$ cat src/rtl/serial_parity_rx_pkg.sv
// Shared types and helpers for the serial parity frame receiver.
// Also intended for the matching transmitter.
package serial_parity_pkg;

    typedef enum logic [1:0] {
        IDLE   = 2'd0,
        DATA   = 2'd1,
        PARITY = 2'd2,
        STOP   = 2'd3
    } state_e;

    localparam logic START_BIT = 1'b0;
    localparam logic STOP_BIT  = 1'b1;

    localparam int MAX_DATA_W = 16;

    // Parity bit that completes vec under even (odd=0) or odd (odd=1) parity.
    function automatic logic parity_of(
        input logic [MAX_DATA_W-1:0] vec,
        input logic                  odd
    );
        return (^vec) ^ odd;
    endfunction

endpackage

$ cat src/rtl/serial_parity_rx_if.sv
// Serial line in, checked word and flags out.
// Optional err_count when SERIAL_PARITY_RX_ERR_CNT_EN is defined.
interface serial_parity_rx_if #(
    parameter int DATA_W = 3
);
    import serial_parity_pkg::*;

    logic              rx_in;
    logic [DATA_W-1:0] data_out;
    logic              data_valid;
    logic              parity_err;
    logic              frame_err;
    logic              busy;
`ifdef SERIAL_PARITY_RX_ERR_CNT_EN
    logic [7:0]        err_count;
`endif

    modport master (
        output rx_in,
`ifdef SERIAL_PARITY_RX_ERR_CNT_EN
        input  err_count,
`endif
        input  data_out,
        input  data_valid,
        input  parity_err,
        input  frame_err,
        input  busy
    );

    modport slave (
        input  rx_in,
`ifdef SERIAL_PARITY_RX_ERR_CNT_EN
        output err_count,
`endif
        output data_out,
        output data_valid,
        output parity_err,
        output frame_err,
        output busy
    );

endinterface

$ cat src/rtl/serial_parity_rx_parity_accum.sv
// 1-bit running XOR with clear-to-seed and enable.
// Shared between the frame receiver and a future transmitter.
module parity_accum (
    input  logic clk,
    input  logic rst_n,
    input  logic clr,
    input  logic seed,
    input  logic en,
    input  logic d,
    output logic par
);

    logic par_d;
    logic par_q;

    // Clear has priority so a new frame always starts from the seed.
    always_comb begin
        par_d = par_q;
        if (clr) begin
            par_d = seed;
        end else if (en) begin
            par_d = par_q ^ d;
        end
    end

    // Running parity register.
    always_ff @(posedge clk or negedge rst_n) begin
        if (!rst_n) begin
            par_q <= 1'b0;
        end else begin
            par_q <= par_d;
        end
    end

    assign par = par_q;

endmodule

$ cat src/rtl/serial_parity_rx.sv
// Serial frame receiver: start, DATA_W bits LSB first, parity, stop.
// Define SERIAL_PARITY_RX_ERR_CNT_EN to add a saturating error counter.
module serial_parity_rx
    import serial_parity_pkg::*;
#(
    parameter int DATA_W     = 3,
    parameter bit ODD_PARITY = 1'b0
) (
    input  logic               clk,
    input  logic               rst_n,
    serial_parity_rx_if.slave  bus
);

    localparam int CNT_W = (DATA_W > 1) ? $clog2(DATA_W) : 1;
    localparam logic [CNT_W-1:0] LAST = CNT_W'(DATA_W - 1);

    state_e            state_q, state_d;
    logic [CNT_W-1:0]  cnt_q, cnt_d;
    logic [DATA_W-1:0] shift_q, shift_d;
    logic [DATA_W-1:0] data_out_q, data_out_d;
    logic              data_valid_q, data_valid_d;
    logic              parity_err_q, parity_err_d;
    logic              frame_err_q, frame_err_d;
    logic              busy_q, busy_d;

    logic              par_clr;
    logic              par_en;
    logic              par;

    // After the parity bit is folded in, par is 1 exactly on a mismatch.
    parity_accum u_parity_accum (
        .clk   (clk),
        .rst_n (rst_n),
        .clr   (par_clr),
        .seed  (ODD_PARITY),
        .en    (par_en),
        .d     (bus.rx_in),
        .par   (par)
    );

    // Next-state, shift and flag computation; flags default to 0 for pulses.
    always_comb begin
        state_d      = state_q;
        cnt_d        = cnt_q;
        shift_d      = shift_q;
        data_out_d   = data_out_q;
        data_valid_d = 1'b0;
        parity_err_d = 1'b0;
        frame_err_d  = 1'b0;
        par_clr      = 1'b0;
        par_en       = 1'b0;

        unique case (state_q)
            IDLE: begin
                if (bus.rx_in == START_BIT) begin
                    state_d = DATA;
                    cnt_d   = '0;
                    shift_d = '0;
                    par_clr = 1'b1;
                end
            end
            DATA: begin
                shift_d[cnt_q] = bus.rx_in;
                par_en         = 1'b1;
                cnt_d          = cnt_q + CNT_W'(1);
                if (cnt_q == LAST) begin
                    state_d = PARITY;
                end
            end
            PARITY: begin
                par_en  = 1'b1;
                state_d = STOP;
            end
            STOP: begin
                if (bus.rx_in == STOP_BIT) begin
                    data_out_d   = shift_q;
                    data_valid_d = 1'b1;
                    parity_err_d = par;
                end else begin
                    frame_err_d  = 1'b1;
                end
                state_d = IDLE;
            end
            default: begin
                state_d = IDLE;
            end
        endcase

        busy_d = (state_d != IDLE);
    end

    // FSM and registered outputs.
    always_ff @(posedge clk or negedge rst_n) begin
        if (!rst_n) begin
            state_q      <= IDLE;
            cnt_q        <= '0;
            shift_q      <= '0;
            data_out_q   <= '0;
            data_valid_q <= 1'b0;
            parity_err_q <= 1'b0;
            frame_err_q  <= 1'b0;
            busy_q       <= 1'b0;
        end else begin
            state_q      <= state_d;
            cnt_q        <= cnt_d;
            shift_q      <= shift_d;
            data_out_q   <= data_out_d;
            data_valid_q <= data_valid_d;
            parity_err_q <= parity_err_d;
            frame_err_q  <= frame_err_d;
            busy_q       <= busy_d;
        end
    end

    assign bus.data_out   = data_out_q;
    assign bus.data_valid = data_valid_q;
    assign bus.parity_err = parity_err_q;
    assign bus.frame_err  = frame_err_q;
    assign bus.busy       = busy_q;

`ifdef SERIAL_PARITY_RX_ERR_CNT_EN
    logic [7:0] err_cnt_q, err_cnt_d;

    // Count each error pulse as it is issued, saturating at 255.
    always_comb begin
        err_cnt_d = err_cnt_q;
        if ((parity_err_d || frame_err_d) && (err_cnt_q != 8'hFF)) begin
            err_cnt_d = err_cnt_q + 8'd1;
        end
    end

    // Error counter register.
    always_ff @(posedge clk or negedge rst_n) begin
        if (!rst_n) begin
            err_cnt_q <= 8'd0;
        end else begin
            err_cnt_q <= err_cnt_d;
        end
    end

    assign bus.err_count = err_cnt_q;
`endif

endmodule

$ cat src/flat_wrapper.sv
// flat-port wrapper written by rule: the top's interface ports become plain ports
module serial_parity_rx_flat import serial_parity_pkg::*;
#(
    parameter int DATA_W     = 3,
    parameter bit ODD_PARITY = 1'b0
)
  (clk, rst_n, bus_rx_in, bus_data_out, bus_data_valid, bus_parity_err, bus_frame_err, bus_busy);
  serial_parity_rx_if #(.DATA_W(DATA_W)) bus_i ();
  input  logic clk;
  input  logic rst_n;
  input wire logic [$bits(bus_i.rx_in)-1:0] bus_rx_in;
  output wire logic [$bits(bus_i.data_out)-1:0] bus_data_out;
  output wire logic [$bits(bus_i.data_valid)-1:0] bus_data_valid;
  output wire logic [$bits(bus_i.parity_err)-1:0] bus_parity_err;
  output wire logic [$bits(bus_i.frame_err)-1:0] bus_frame_err;
  output wire logic [$bits(bus_i.busy)-1:0] bus_busy;
  assign bus_i.rx_in = bus_rx_in;
  assign bus_data_out = bus_i.data_out;
  assign bus_data_valid = bus_i.data_valid;
  assign bus_parity_err = bus_i.parity_err;
  assign bus_frame_err = bus_i.frame_err;
  assign bus_busy = bus_i.busy;
  serial_parity_rx #(.DATA_W(DATA_W), .ODD_PARITY(ODD_PARITY)) u_core (.clk(clk), .rst_n(rst_n), .bus(bus_i));
endmodule
$ cat config.mk
export PLATFORM = asap7
export DESIGN_NAME = serial_parity_rx_flat
export DESIGN_NICKNAME = d
export VERILOG_FILES = /design/src/rtl/serial_parity_rx_pkg.sv /design/src/rtl/serial_parity_rx_if.sv /design/src/rtl/serial_parity_rx_parity_accum.sv /design/src/rtl/serial_parity_rx.sv /design/src/flat_wrapper.sv
export SDC_FILE = /design/constraint.sdc
export NUM_CORES = 1
export LEC_CHECK = 0
export ABC_AREA = 1
export BUFFER_PORTS_ARGS = -buffer_cell BUFx2_ASAP7_75t_R
export CORE_MARGIN = 1
export CORE_UTILIZATION = 55
export CORNER = BC
export CTS_CLUSTER_DIAMETER = 10
export DETAILED_ROUTE_END_ITERATION = 12
export GPL_TIMING_DRIVEN = 0
export PLACE_DENSITY = 0.77
export SETUP_SLACK_MARGIN = 50.0
export SLEW_MARGIN = 40
export SYNTH_ARGS = -nofsm -noshare
export SYNTH_HDL_FRONTEND = slang
export SYNTH_SLANG_ARGS = --single-unit
export TNS_END_PERCENT = 50
$ cat constraint.sdc
# times in ps, capacitances in fF
create_clock -name clk -period 180 [get_ports clk]
set_input_delay 54 -clock clk [delete_from_list [all_inputs] [get_ports clk]]
set_output_delay 54 -clock clk [all_outputs]
set_load 5 [all_outputs]
Word-level counts from Yosys, hierarchy flattened
Cells that the tools add are included.
{"block": "classes", "muxes": 20, "order_cmp": 2, "shift": 0, "bitwise_logic": 1, "n_addsub": 1, "eq_ne": 5, "n_div": 0, "mul": 0, "reduce_logical": 8}
{"op": "$mux W1", "count": 11}
{"op": "$pmux W2 S4", "count": 1}
{"op": "$eq A2 B2 Y1 const B", "count": 3}
{"op": "$mux W2", "count": 3}
{"op": "$pmux W3 S2", "count": 1}
{"op": "$reduce_bool A2 Y1", "count": 3}
{"op": "$pmux W2 S2", "count": 1}
{"op": "$reduce_and A2 Y1", "count": 2}
{"op": "$bwmux W3", "count": 1}
{"op": "$lt A2 B3 Y1 const B", "count": 1}
{"op": "$mux W3", "count": 1}
{"op": "$add A2 B1 Y2 const B", "count": 1}
{"op": "$demux W1 S2", "count": 1}
{"op": "$eq A2 B1 Y1 const B", "count": 1}
{"op": "$ge A2 B1 Y1 const B", "count": 1}
{"op": "$logic_not A2 Y1", "count": 1}
{"op": "$ne A2 B2 Y1 const B", "count": 1}
{"op": "$reduce_or A2 Y1", "count": 1}
{"op": "$logic_and A1 B1 Y1", "count": 1}
{"op": "$xor A1 B1 Y1", "count": 1}
{"block": "totals", "mem_bits_ro": 0, "regBits": 15, "word_cells": 46, "ramBits": 0, "in_bits": 3, "output_inout_bits": 7, "latchBits": 0, "n_memories": 0}

Depth between registers and ports, before layout
Gate-level depths: netlist of the first run.
{"block": "logic_depth", "ltp_word": 6, "mapped_depth": 6, "mapped_depth_nobuf": 5}

By module
Synthesis of the first run repeated with hierarchy kept, for this count alone.
{"block": "hier_totals", "hier_cells": 83, "area_unflattened_um2": 12.203}
{"mod": "serial_parity_rx", "area_each_um2": 11.183, "cells_each": 75, "n_inst": 1}
{"mod": "parity_accum", "area_each_um2": 1.021, "cells_each": 8, "n_inst": 1}

Worst setup path after synthesis of the first run
No wires, ideal clock.
{"block": "synth_path", "path_type": "input-to-reg", "start": "input bus_rx_in", "end": "register u_core.shift_q[2]", "setup_slack_ps": 43.5, "setup_time_ps": 15.3, "arrival_time_ps": 121.2, "n_path_buf": 1, "path_stages": 5, "path_cell_list": "BUFx4f NOR2x1 NAND2x1 NAND2x1 OAI21x1"}
{"block": "synth_between", "elab_chain_cells": 2}
{"element": "start: declaration", "line": "flat_wrapper.sv:11", "rtl": "input wire logic [$bits(bus_i.rx_in)-1:0] bus_rx_in;"}
{"element": "$bwmux W3 / $ne A2 B2 Y1 (equally long branches)"}
{"element": "$pmux W3 S2 / $reduce_and A2 Y1 (equally long branches)"}
{"element": "end signal: assignment", "line": "serial_parity_rx.sv:106", "rtl": "shift_q <= shift_d;"}
{"element": "end: declaration", "line": "serial_parity_rx.sv:19", "rtl": "logic [DATA_W-1:0] shift_q, shift_d;"}
Parallel ways exist; a longest one is shown, timed or not.
A chain may end at the register's enable or synchronous reset.

Worst setup path in the final report of the first run
{"block": "layout_path", "start": "register u_core.data_out_q[1], in the netlist u_core.bus.data_out[1]", "end": "output bus_data_out[1]"}
{"element": "start: declaration", "line": "serial_parity_rx.sv:20", "rtl": "logic [DATA_W-1:0] data_out_q, data_out_d;"}
{"element": "start signal: assignment", "line": "serial_parity_rx.sv:107", "rtl": "data_out_q <= data_out_d;"}
{"element": "end: declaration", "line": "flat_wrapper.sv:12", "rtl": "output wire logic [$bits(bus_i.data_out)-1:0] bus_data_out;"}
No word-level cell between the ends.

==> out/results.ini, run 1 <==
[status]
status=completed

[yosys]
synthArstFlopShare=1.00
ys_seq_area_frac=0.500
yosys_warnings=1
synth.most_common_cell=NAND2x1
synth_flop_cell=DFFASRHQNx1
yosys.cell_types.count=19
postSynthAreaPerCell_sq_um=0.146
netlist_instances=78
synth_area_leader_cell=DFFASRHQNx1
syn_area_sq_um=11.4
synth_top_cell_area_share=0.500
synth-seq-cells=15
synth_area_leaders=DFFASRHQNx1 50%, NAND2x1 12%, INVx1 5.8%
synth_common_cells=16 x NAND2x1, 15 x DFFASRHQNx1, 15 x INVx1

[clock_tree]
htree_levels=1
cts.sinks=15
hold_buffers=0
numCtsBuffers=3
path_clk_slew_ps=20
cts_tree=done
cts_max_path_buffers=2
insertion_delay_ps=32
root_buffer=BUFx2

[timing]
rsz0062_at_grt=true
hold_slack_ps=24.8
skew_ps=2.17
finalHoldViolCount=0
setup_viol=0
period_share=0.868
layout_min_cycle_time_ps=156
fin_tns_setup_ps=0
slew_violations=0
maxSlewHeadroom=0.851
tightest_slew_ps=47.7
fmax_mhz=6400

[worst_setup_path]
cp-start-kind=flip-flop
required_ps=126
crit_arrival_ps=102
cp_max_fo=2
path_class=flip-flop to output pin
crit_path_end_kind=output pin
r2r_cells=5
r2r_slack_ps=43
r2r-start=u_core.state_q[1]
r2r-end=u_core.cnt_q[0]

[global_routing]
grtUsageTotal=0.0531
grt_pass1_wl_um=287
use_m2=0.106
grt_remaining_overflow=0
use_m4=0.0120
use_m3=0.111
busiest_layer=M3
grt_pass1_vias=693
grt_start_max_net_pins=16

[layout]
multi_input_area_sq_um=4.94
syn2layout_area_growth_pct=35.8
nFillCells=96
seq_area_sq_um=5.69
drive_gt1_frac=0.330
diodes=0
final_cell_area_sq_um=15.4
nets=119

[placed_design]
dpl_cell_area_sq_um=13.6
io_buffers=8
gp_congestion=0.500
dpl.hpwl_um=115

[min_path]
hold_class=input pin to async pin

[run]
max-cap-violations=0

[power_and_ir_drop]
pwr-share-seq=0.296
power.leakage_nw=7.94
pwr-share-clk=0.137
peakVddDrop_mv=14.9
p_per_area_nw_per_um2=47900
p_comb_frac=0.567
swShare=0.427
power_uw=739
power.internal_uw=424
p_switching_uw=316

[drt]
wl_per_cell_um=1.10
vias=716
drc_errors=0
drt_wl_total_um=161
drtPass1Iterations=2
via_per_inst=4.87
drt_iter0_markers=11
antenna_left=0

[floorplanning]
die_area_sq_um=42.9
rows=16
core-area_sq_um=19.4
die_y_um=6.55
start_util=0.587
io_pins=10
die_w_um=6.55

[cells in the final DEF (no fill, tap or decap), drive strengths merged]
| cell type | synthesis | final |
|---|---|---|
| DFFASRHQN | 15 | 15 |
| AND2 | 1 | 1 |
| XNOR2 | 1 | 1 |
| BUF | 2 | 24 |
| OAI21 | 5 | 5 |
| NAND2 | 19 | 20 |
| NOR3 | 2 | 2 |
| TIEHI | 1 | 15 |
| NOR2 | 8 | 8 |
| NAND3 | 1 | 1 |
| AOI21 | 2 | 2 |
| INV | 16 | 16 |
| AO21 | 4 | 4 |
| OR2 | 1 | 1 |
[power by group through the flow]
stage	clock network [mW]	logic, mW	registers, mW
2_1_floorplan	0	0.298	0.218
3_3_place_gp	0	0.331	0.221
3_5_place_dp	0	0.336	0.222
4_1_cts	0.102	0.389	0.217
5_1_grt	0.106	0.436	0.221
6_report	0.101	0.420	0.219
[registers in the layout (all words and copies together) (netlist names)]
signal	cells
u_core.bus.frame_err	1
u_core.bus.busy	1
u_core.bus.data_valid	1
u_core.shift_q	3
u_core.bus.data_out	3
u_core.bus.parity_err	1
u_core.u_parity_accum.par	1
u_core.cnt_q	2
u_core.state_q	2
[logic make-up after synthesis]
logic type	count (synthesis)	share of synthesized area
XOR/XNOR	1	0.0141
other	1	0.00385
AND/OR/NAND/NOR	32	0.288
buffers and inverters	18	0.0897
AO/OA/AOI/OAI	11	0.104
flip-flops	15	0.500
[layout make-up]
class / count / area share
inverter: 16 / 0.0500
sequential: 15 / 0.368
clock buffer: 4 / 0.0293
buffer: 2 / 0.0170
multi-input combinational: 45 / 0.320
tie: 15 / 0.0425
tap: 32 / 0.0604
timing repair buffer: 18 / 0.112
[critical path, stage by stage, from the launching register on]
cell	delay (ps)
DFFASRHQNx1	42
INVx1	11
BUFx3	18
[how the worst max path moves through the flow]
stage	cells after the start	to	startpoint	slack (ps)
after global placement	5	u_core.shift_q[0]	u_core.state_q[0]	46
final	2	bus_data_out[1]	u_core.bus.data_out[1]	24
after global routing	2	bus_data_out[1]	u_core.bus.data_out[1]	18
after floorplan	5	u_core.shift_q[0]	u_core.state_q[0]	50
after CTS	2	bus_data_out[0]	u_core.bus.data_out[0]	24
after detailed placement	5	u_core.shift_q[0]	u_core.state_q[0]	45
[timing repair]
action / 4_1_cts / 5_1_grt
resized for setup: 8 / 1
setup buffers: 5 / 5
cloned: 1 / 0
setup endpoints to repair: 16 / 16
pin swaps: 2 / 1
[metrics by stage]
stage	setup slack [ps]	util	instances
finish	23.8	0.797	147
global route	17.8	0.797	147
CTS	24.3	0.766	142
detailed placement	45.0	0.704	132
global placement	46.4	0.704	132
floorplan	50.4	-	92
[routing by layer]
metal	wire length, um	part of all wire
M5	8	0.050
M4	8	0.050
M3	85	0.53
M7	0	0
M2	59	0.37
M6	0	0
Note: power is estimated with default switching activity, not from simulation.
==> run 2, diff against run 1 <==
Clock period 180 ps to 145 ps, I/O delays scaled along.
==> run 2 against run 1 <==
Combinational power increased by 20%; sequential power grew 25%; register-to-register slack worse by 38 ps; clock power fell by 17%; first-iteration DRC count is 73% lower; setup slack worse by 23 ps; sequential share of layout area rose by 0.60 points; flip-flop and latch count unchanged; design area fell by 1.6%; utilization shrank 1.3 points; largest cell class unchanged.
==> out/results.ini, run 2 (synthesis results as in run 1) <==
[layout]
final_cell_mix=15 x BUFx3, 15 x DFFASRHQNx1, 15 x TIEHIx1
syn2layout_area_growth_pct=33.6
drive_gt1_frac=0.360
diodes=0
final_cell_area_sq_um=15.2
nFillCells=108
final_cells=146
nets=118

[power_and_ir_drop]
pwr-share-seq=0.317
swShare=0.443
p_per_area_nw_per_um2=56800
pwr-share-clk=0.098
p_comb_frac=0.585
power.leakage_nw=7.65
p_switching_uw=382
peakVddDrop_mv=17.6
power.internal_uw=480

[run]
max-cap-violations=0

[status]
status=completed

[worst_setup_path]
r2r_slack_ps=5
cp-start-kind=flip-flop
r2r_cells=5
required_ps=102
crit_path_end_kind=output pin
path_class=flip-flop to output pin
crit_arrival_ps=101
r2r-end=u_core.state_q[0]
r2r-start=u_core.state_q[1]
cp_max_fo=2

[timing]
tightest_slew_ps=47.3
fin_ws_ps=0.614
setup_viol=0
layout_min_cycle_time_ps=144
finalHoldViolCount=0
rsz0062_at_grt=true
maxSlewHeadroom=0.852
fmax_mhz=6930
skew_ps=1.99
fin_tns_setup_ps=0
slew_violations=0
hold_slack_ps=14.5
period_share=0.996

[drt]
drt_iter0_markers=3
dr_wl_m3_um=83
drtPass1Iterations=2
m4_length_um=9
wl_m2_um=51
antenna_left=0
drt_wl_total_um=153
via_per_inst=4.78
vias=698
drc_errors=0
wl_per_cell_um=1.05

[placed_design]
dp_cells=132
dpl.hpwl_um=115
gp_congestion=0.468
detailedPlace.worstSlack_ps=7.20
io_buffers=8
dpl_cell_area_sq_um=13.5

[floorplanning]
rows=16
die_w_um=6.55
die_area_sq_um=42.9
io_pins=10
die_y_um=6.55
start_util=0.587
core-area_sq_um=19.4

[clock_tree]
path_clk_slew_ps=18
numCtsBuffers=3
root_buffer=BUFx2
cts_tree=done
htree_levels=1
insertion_delay_ps=31
cts.sinks=15
cts_max_path_buffers=2

[global_routing]
grt_start_max_net_pins=16
grtUsageTotal=0.0531
grt_pass1_vias=735
grt_remaining_overflow=0
grt_pass1_wl_um=281

[min_path]
hold_class=input pin to async pin

## run 2: worst max-delay path by stage
stage               slack [ps]  cells after the start           endpoint                    from
finish                     0.6                      2    bus_data_out[2]  u_core.bus.data_out[2]
global route                -5                      2    bus_data_out[0]  u_core.bus.data_out[0]
CTS                        0.9                      2    bus_data_out[1]  u_core.bus.data_out[1]
detailed placement           7                      5  u_core.shift_q[2]       u_core.state_q[1]
global placement             9                      5  u_core.shift_q[2]       u_core.state_q[1]
floorplan                   15                      5  u_core.shift_q[2]       u_core.state_q[1]
## run 2: area by class of cell
cell class              instances  area [sq um]  area share
flip-flops and latches         15          5.69       0.374
inverters                      16         0.787      0.0518
well taps                      32         0.933      0.0614
tie cells                      15         0.656      0.0432
clock buffers                   4         0.292      0.0192
plain buffers                   2         0.262      0.0173
repair buffers                 18          1.65       0.108
multi-input cells              44          4.93       0.324
## run 2: power groups by stage
stage	Combinational [mW]	Sequential (mW)	Clock, mW
after floorplan	0.361	0.271	0
after global placement	0.401	0.274	0
after detailed placement	0.408	0.276	0
after CTS	0.461	0.272	0.0847
after global routing	0.529	0.276	0.0904
final	0.505	0.273	0.0843
## run 2: repair_timing
action                                  4_1_cts  5_1_grt
hold endpoints to repair                      0        0
endpoints found under the setup margin       22       22
pin swaps                                     5       14
setup buffers                                 8        2
hold buffers                                  0        0
gates cloned                                  0        0
resized for setup                             7        9
## run 2: layer usage
metal / GRT usage / part of all wire
M2: 0.0896 / 0.33
M3: 0.118 / 0.54
M4: 0.0100 / 0.059
M5: 0.0400 / 0.059
M6: 0 / 0
M7: 0 / 0
## run 2: through the flow
stage,power [mW],util
finish,0.862,0.785
global route,0.896,0.785
CTS,0.818,0.755
detailed placement,0.684,0.698
global placement,0.676,0.698
floorplan,0.632,-
## run 2: worst max-delay path, cell delays in order, from the launching register on
cell and delay (ps):
DFFASRHQNx1 41, INVx1 11, BUFx3 18
==> run 3, diff against run 2 <==
Settings changed: CORE_ASPECT_RATIO set to 1.75, CORE_UTILIZATION 55 to 40, GPL_TIMING_DRIVEN 0 to not set, PLACE_DENSITY 0.77 to not set.
==> run 3 against run 2 <==
Utilization decreased by 21 points; largest power group unchanged; clock-buffer cell count unchanged; clock power increased by 2.6%; first-iteration DRC count increased to 4.0 times the previous value; die area increased by 27%; highest routed layer unchanged.
==> out/results.ini, run 3 (synthesis results as in run 1) <==
[worst_setup_path]
crit_arrival_ps=101
cp-start-kind=flip-flop
required_ps=102
cp_max_fo=2
crit_path_end_kind=output pin
crit_chain=INVx1, BUFx3
critPathMaxStageDelay_ps=41
path_class=flip-flop to output pin
slowest_stage=DFFASRHQNx1

[timing]
fmax_mhz=6910
setup_viol=0
rsz0062_at_grt=true
finalHoldViolCount=0
tightest_slew_ps=47.7
slew_violations=0
layout_min_cycle_time_ps=145
maxSlewHeadroom=0.851
skew_ps=2.31
period_share=0.998

[placed_design]
io_buffers=9
dp_cells=151
dpl_cell_area_sq_um=14.0
dpl.hpwl_um=127
gp_congestion=0.490

[layout]
final_cell_mix=15 x DFFASRHQNx1, 15 x TIEHIx1, 14 x BUFx3
final_cells=161
drive_gt1_frac=0.342
final_cell_area_sq_um=15.4
utilization=0.571
nets=115
diodes=0
nFillCells=151
syn2layout_area_growth_pct=35.4

[drt]
drt_iter0_markers=12
vias=670
via_per_inst=4.16
wl_per_cell_um=1.02
drt_wl_total_um=164
drtPass1Iterations=2
antenna_left=0
drc_errors=0

[clock_tree]
cts_max_path_buffers=2
root_buffer=BUFx2
htree_levels=1
numCtsBuffers=3
cts_tree=done
hold_buffers=0
path_clk_slew_ps=20
cts.sinks=15
insertion_delay_ps=32

[floorplanning]
start_util=0.422
die_w_um=6.03
die_y_um=9.05
core-area_sq_um=27.0
io_pins=10
rows=25
die_area_sq_um=54.6

[global_routing]
grt_pass1_wl_um=291
grt_remaining_overflow=0
grt_pass1_vias=690
grtUsageTotal=0.0435
grt_start_max_net_pins=16

[power_and_ir_drop]
power.leakage_nw=7.37
p_per_area_nw_per_um2=54500
peakVddDrop_mv=11.5

[min_path]
hold_class=input pin to async pin

[run]
max-cap-violations=0

[status]
status=completed

-- run 3: cell count changes in the layout (fill, tap and decap cells not counted), sizes merged --
cell  before  now
BUF       24   21
-- run 3: report_power, final --
group | leakage (nW) | switching, mW | internal [mW]
logic | 5.54 | 0.276 | 0.198
registers | 1.65 | 0.0547 | 0.224
clock network | 0.174 | 0.0496 | 0.0368
-- run 3: path summary, 6_finish.rpt --
check	start	end	slack, ps	depth (start not counted)
max in group asynchronous	rst_n	u_core.cnt_q[0]	120	1
max	u_core.bus.data_out[2]	bus_data_out[2]	0.3	2
min in group clk	bus_rx_in	u_core.bus.frame_err	36	3
min reg2reg	u_core.shift_q[0]	u_core.bus.data_out[0]	38	1
max reg2reg	u_core.state_q[0]	u_core.cnt_q[1]	6	4
min	rst_n	u_core.bus.data_valid	14	1
-- run 3: final cells by class --
cell class,instances,area (sq um),share of cell area
Tap cell,50,1.46,0.0947
Tie cell,15,0.656,0.0426
Timing Repair Buffer,17,1.52,0.0985
Sequential cell,15,5.69,0.369
Clock buffer,4,0.292,0.0189
Multi-Input combinational cell,44,4.99,0.324
Inverter,16,0.802,0.0521
-- run 3: critical path, delay by kind of cell, from the launching register on --
kind                   cells  cell delay [ps]
buffers and inverters      2               28
DFF                        1               41
-- run 3: through the flow --
stage | setup TNS (ps) | power [mW] | hold WS (ps) | worst slack [ps]
3_5_place_dp | 0 | 0.679 | 37.9 | 6.88
2_1_floorplan | 0 | 0.632 | 26.6 | 14.9
4_1_cts | 0 | 0.812 | 14.9 | 0.113
5_1_grt | -10.3 | 0.869 | 13.5 | -3.58
3_3_place_gp | 0 | 0.675 | 37.7 | 8.34
6_report | 0 | 0.839 | 14.2 | 0.338
-- run 3: repair_timing --
action,in CTS,in global routing
pin swaps,5,14
hold endpoints to repair,0,0
endpoints found under the setup margin,22,22
gates resized for setup,11,6
gates cloned,0,0
setup buffers,5,1
-- run 3: per-layer routing --
layer  global-route usage  wire length [um]
M2                 0.0750                53
M3                 0.0959                94
M4                 0.0128                10
M5                 0.0269                 7
M6                      0                 0
M7                      0                 0
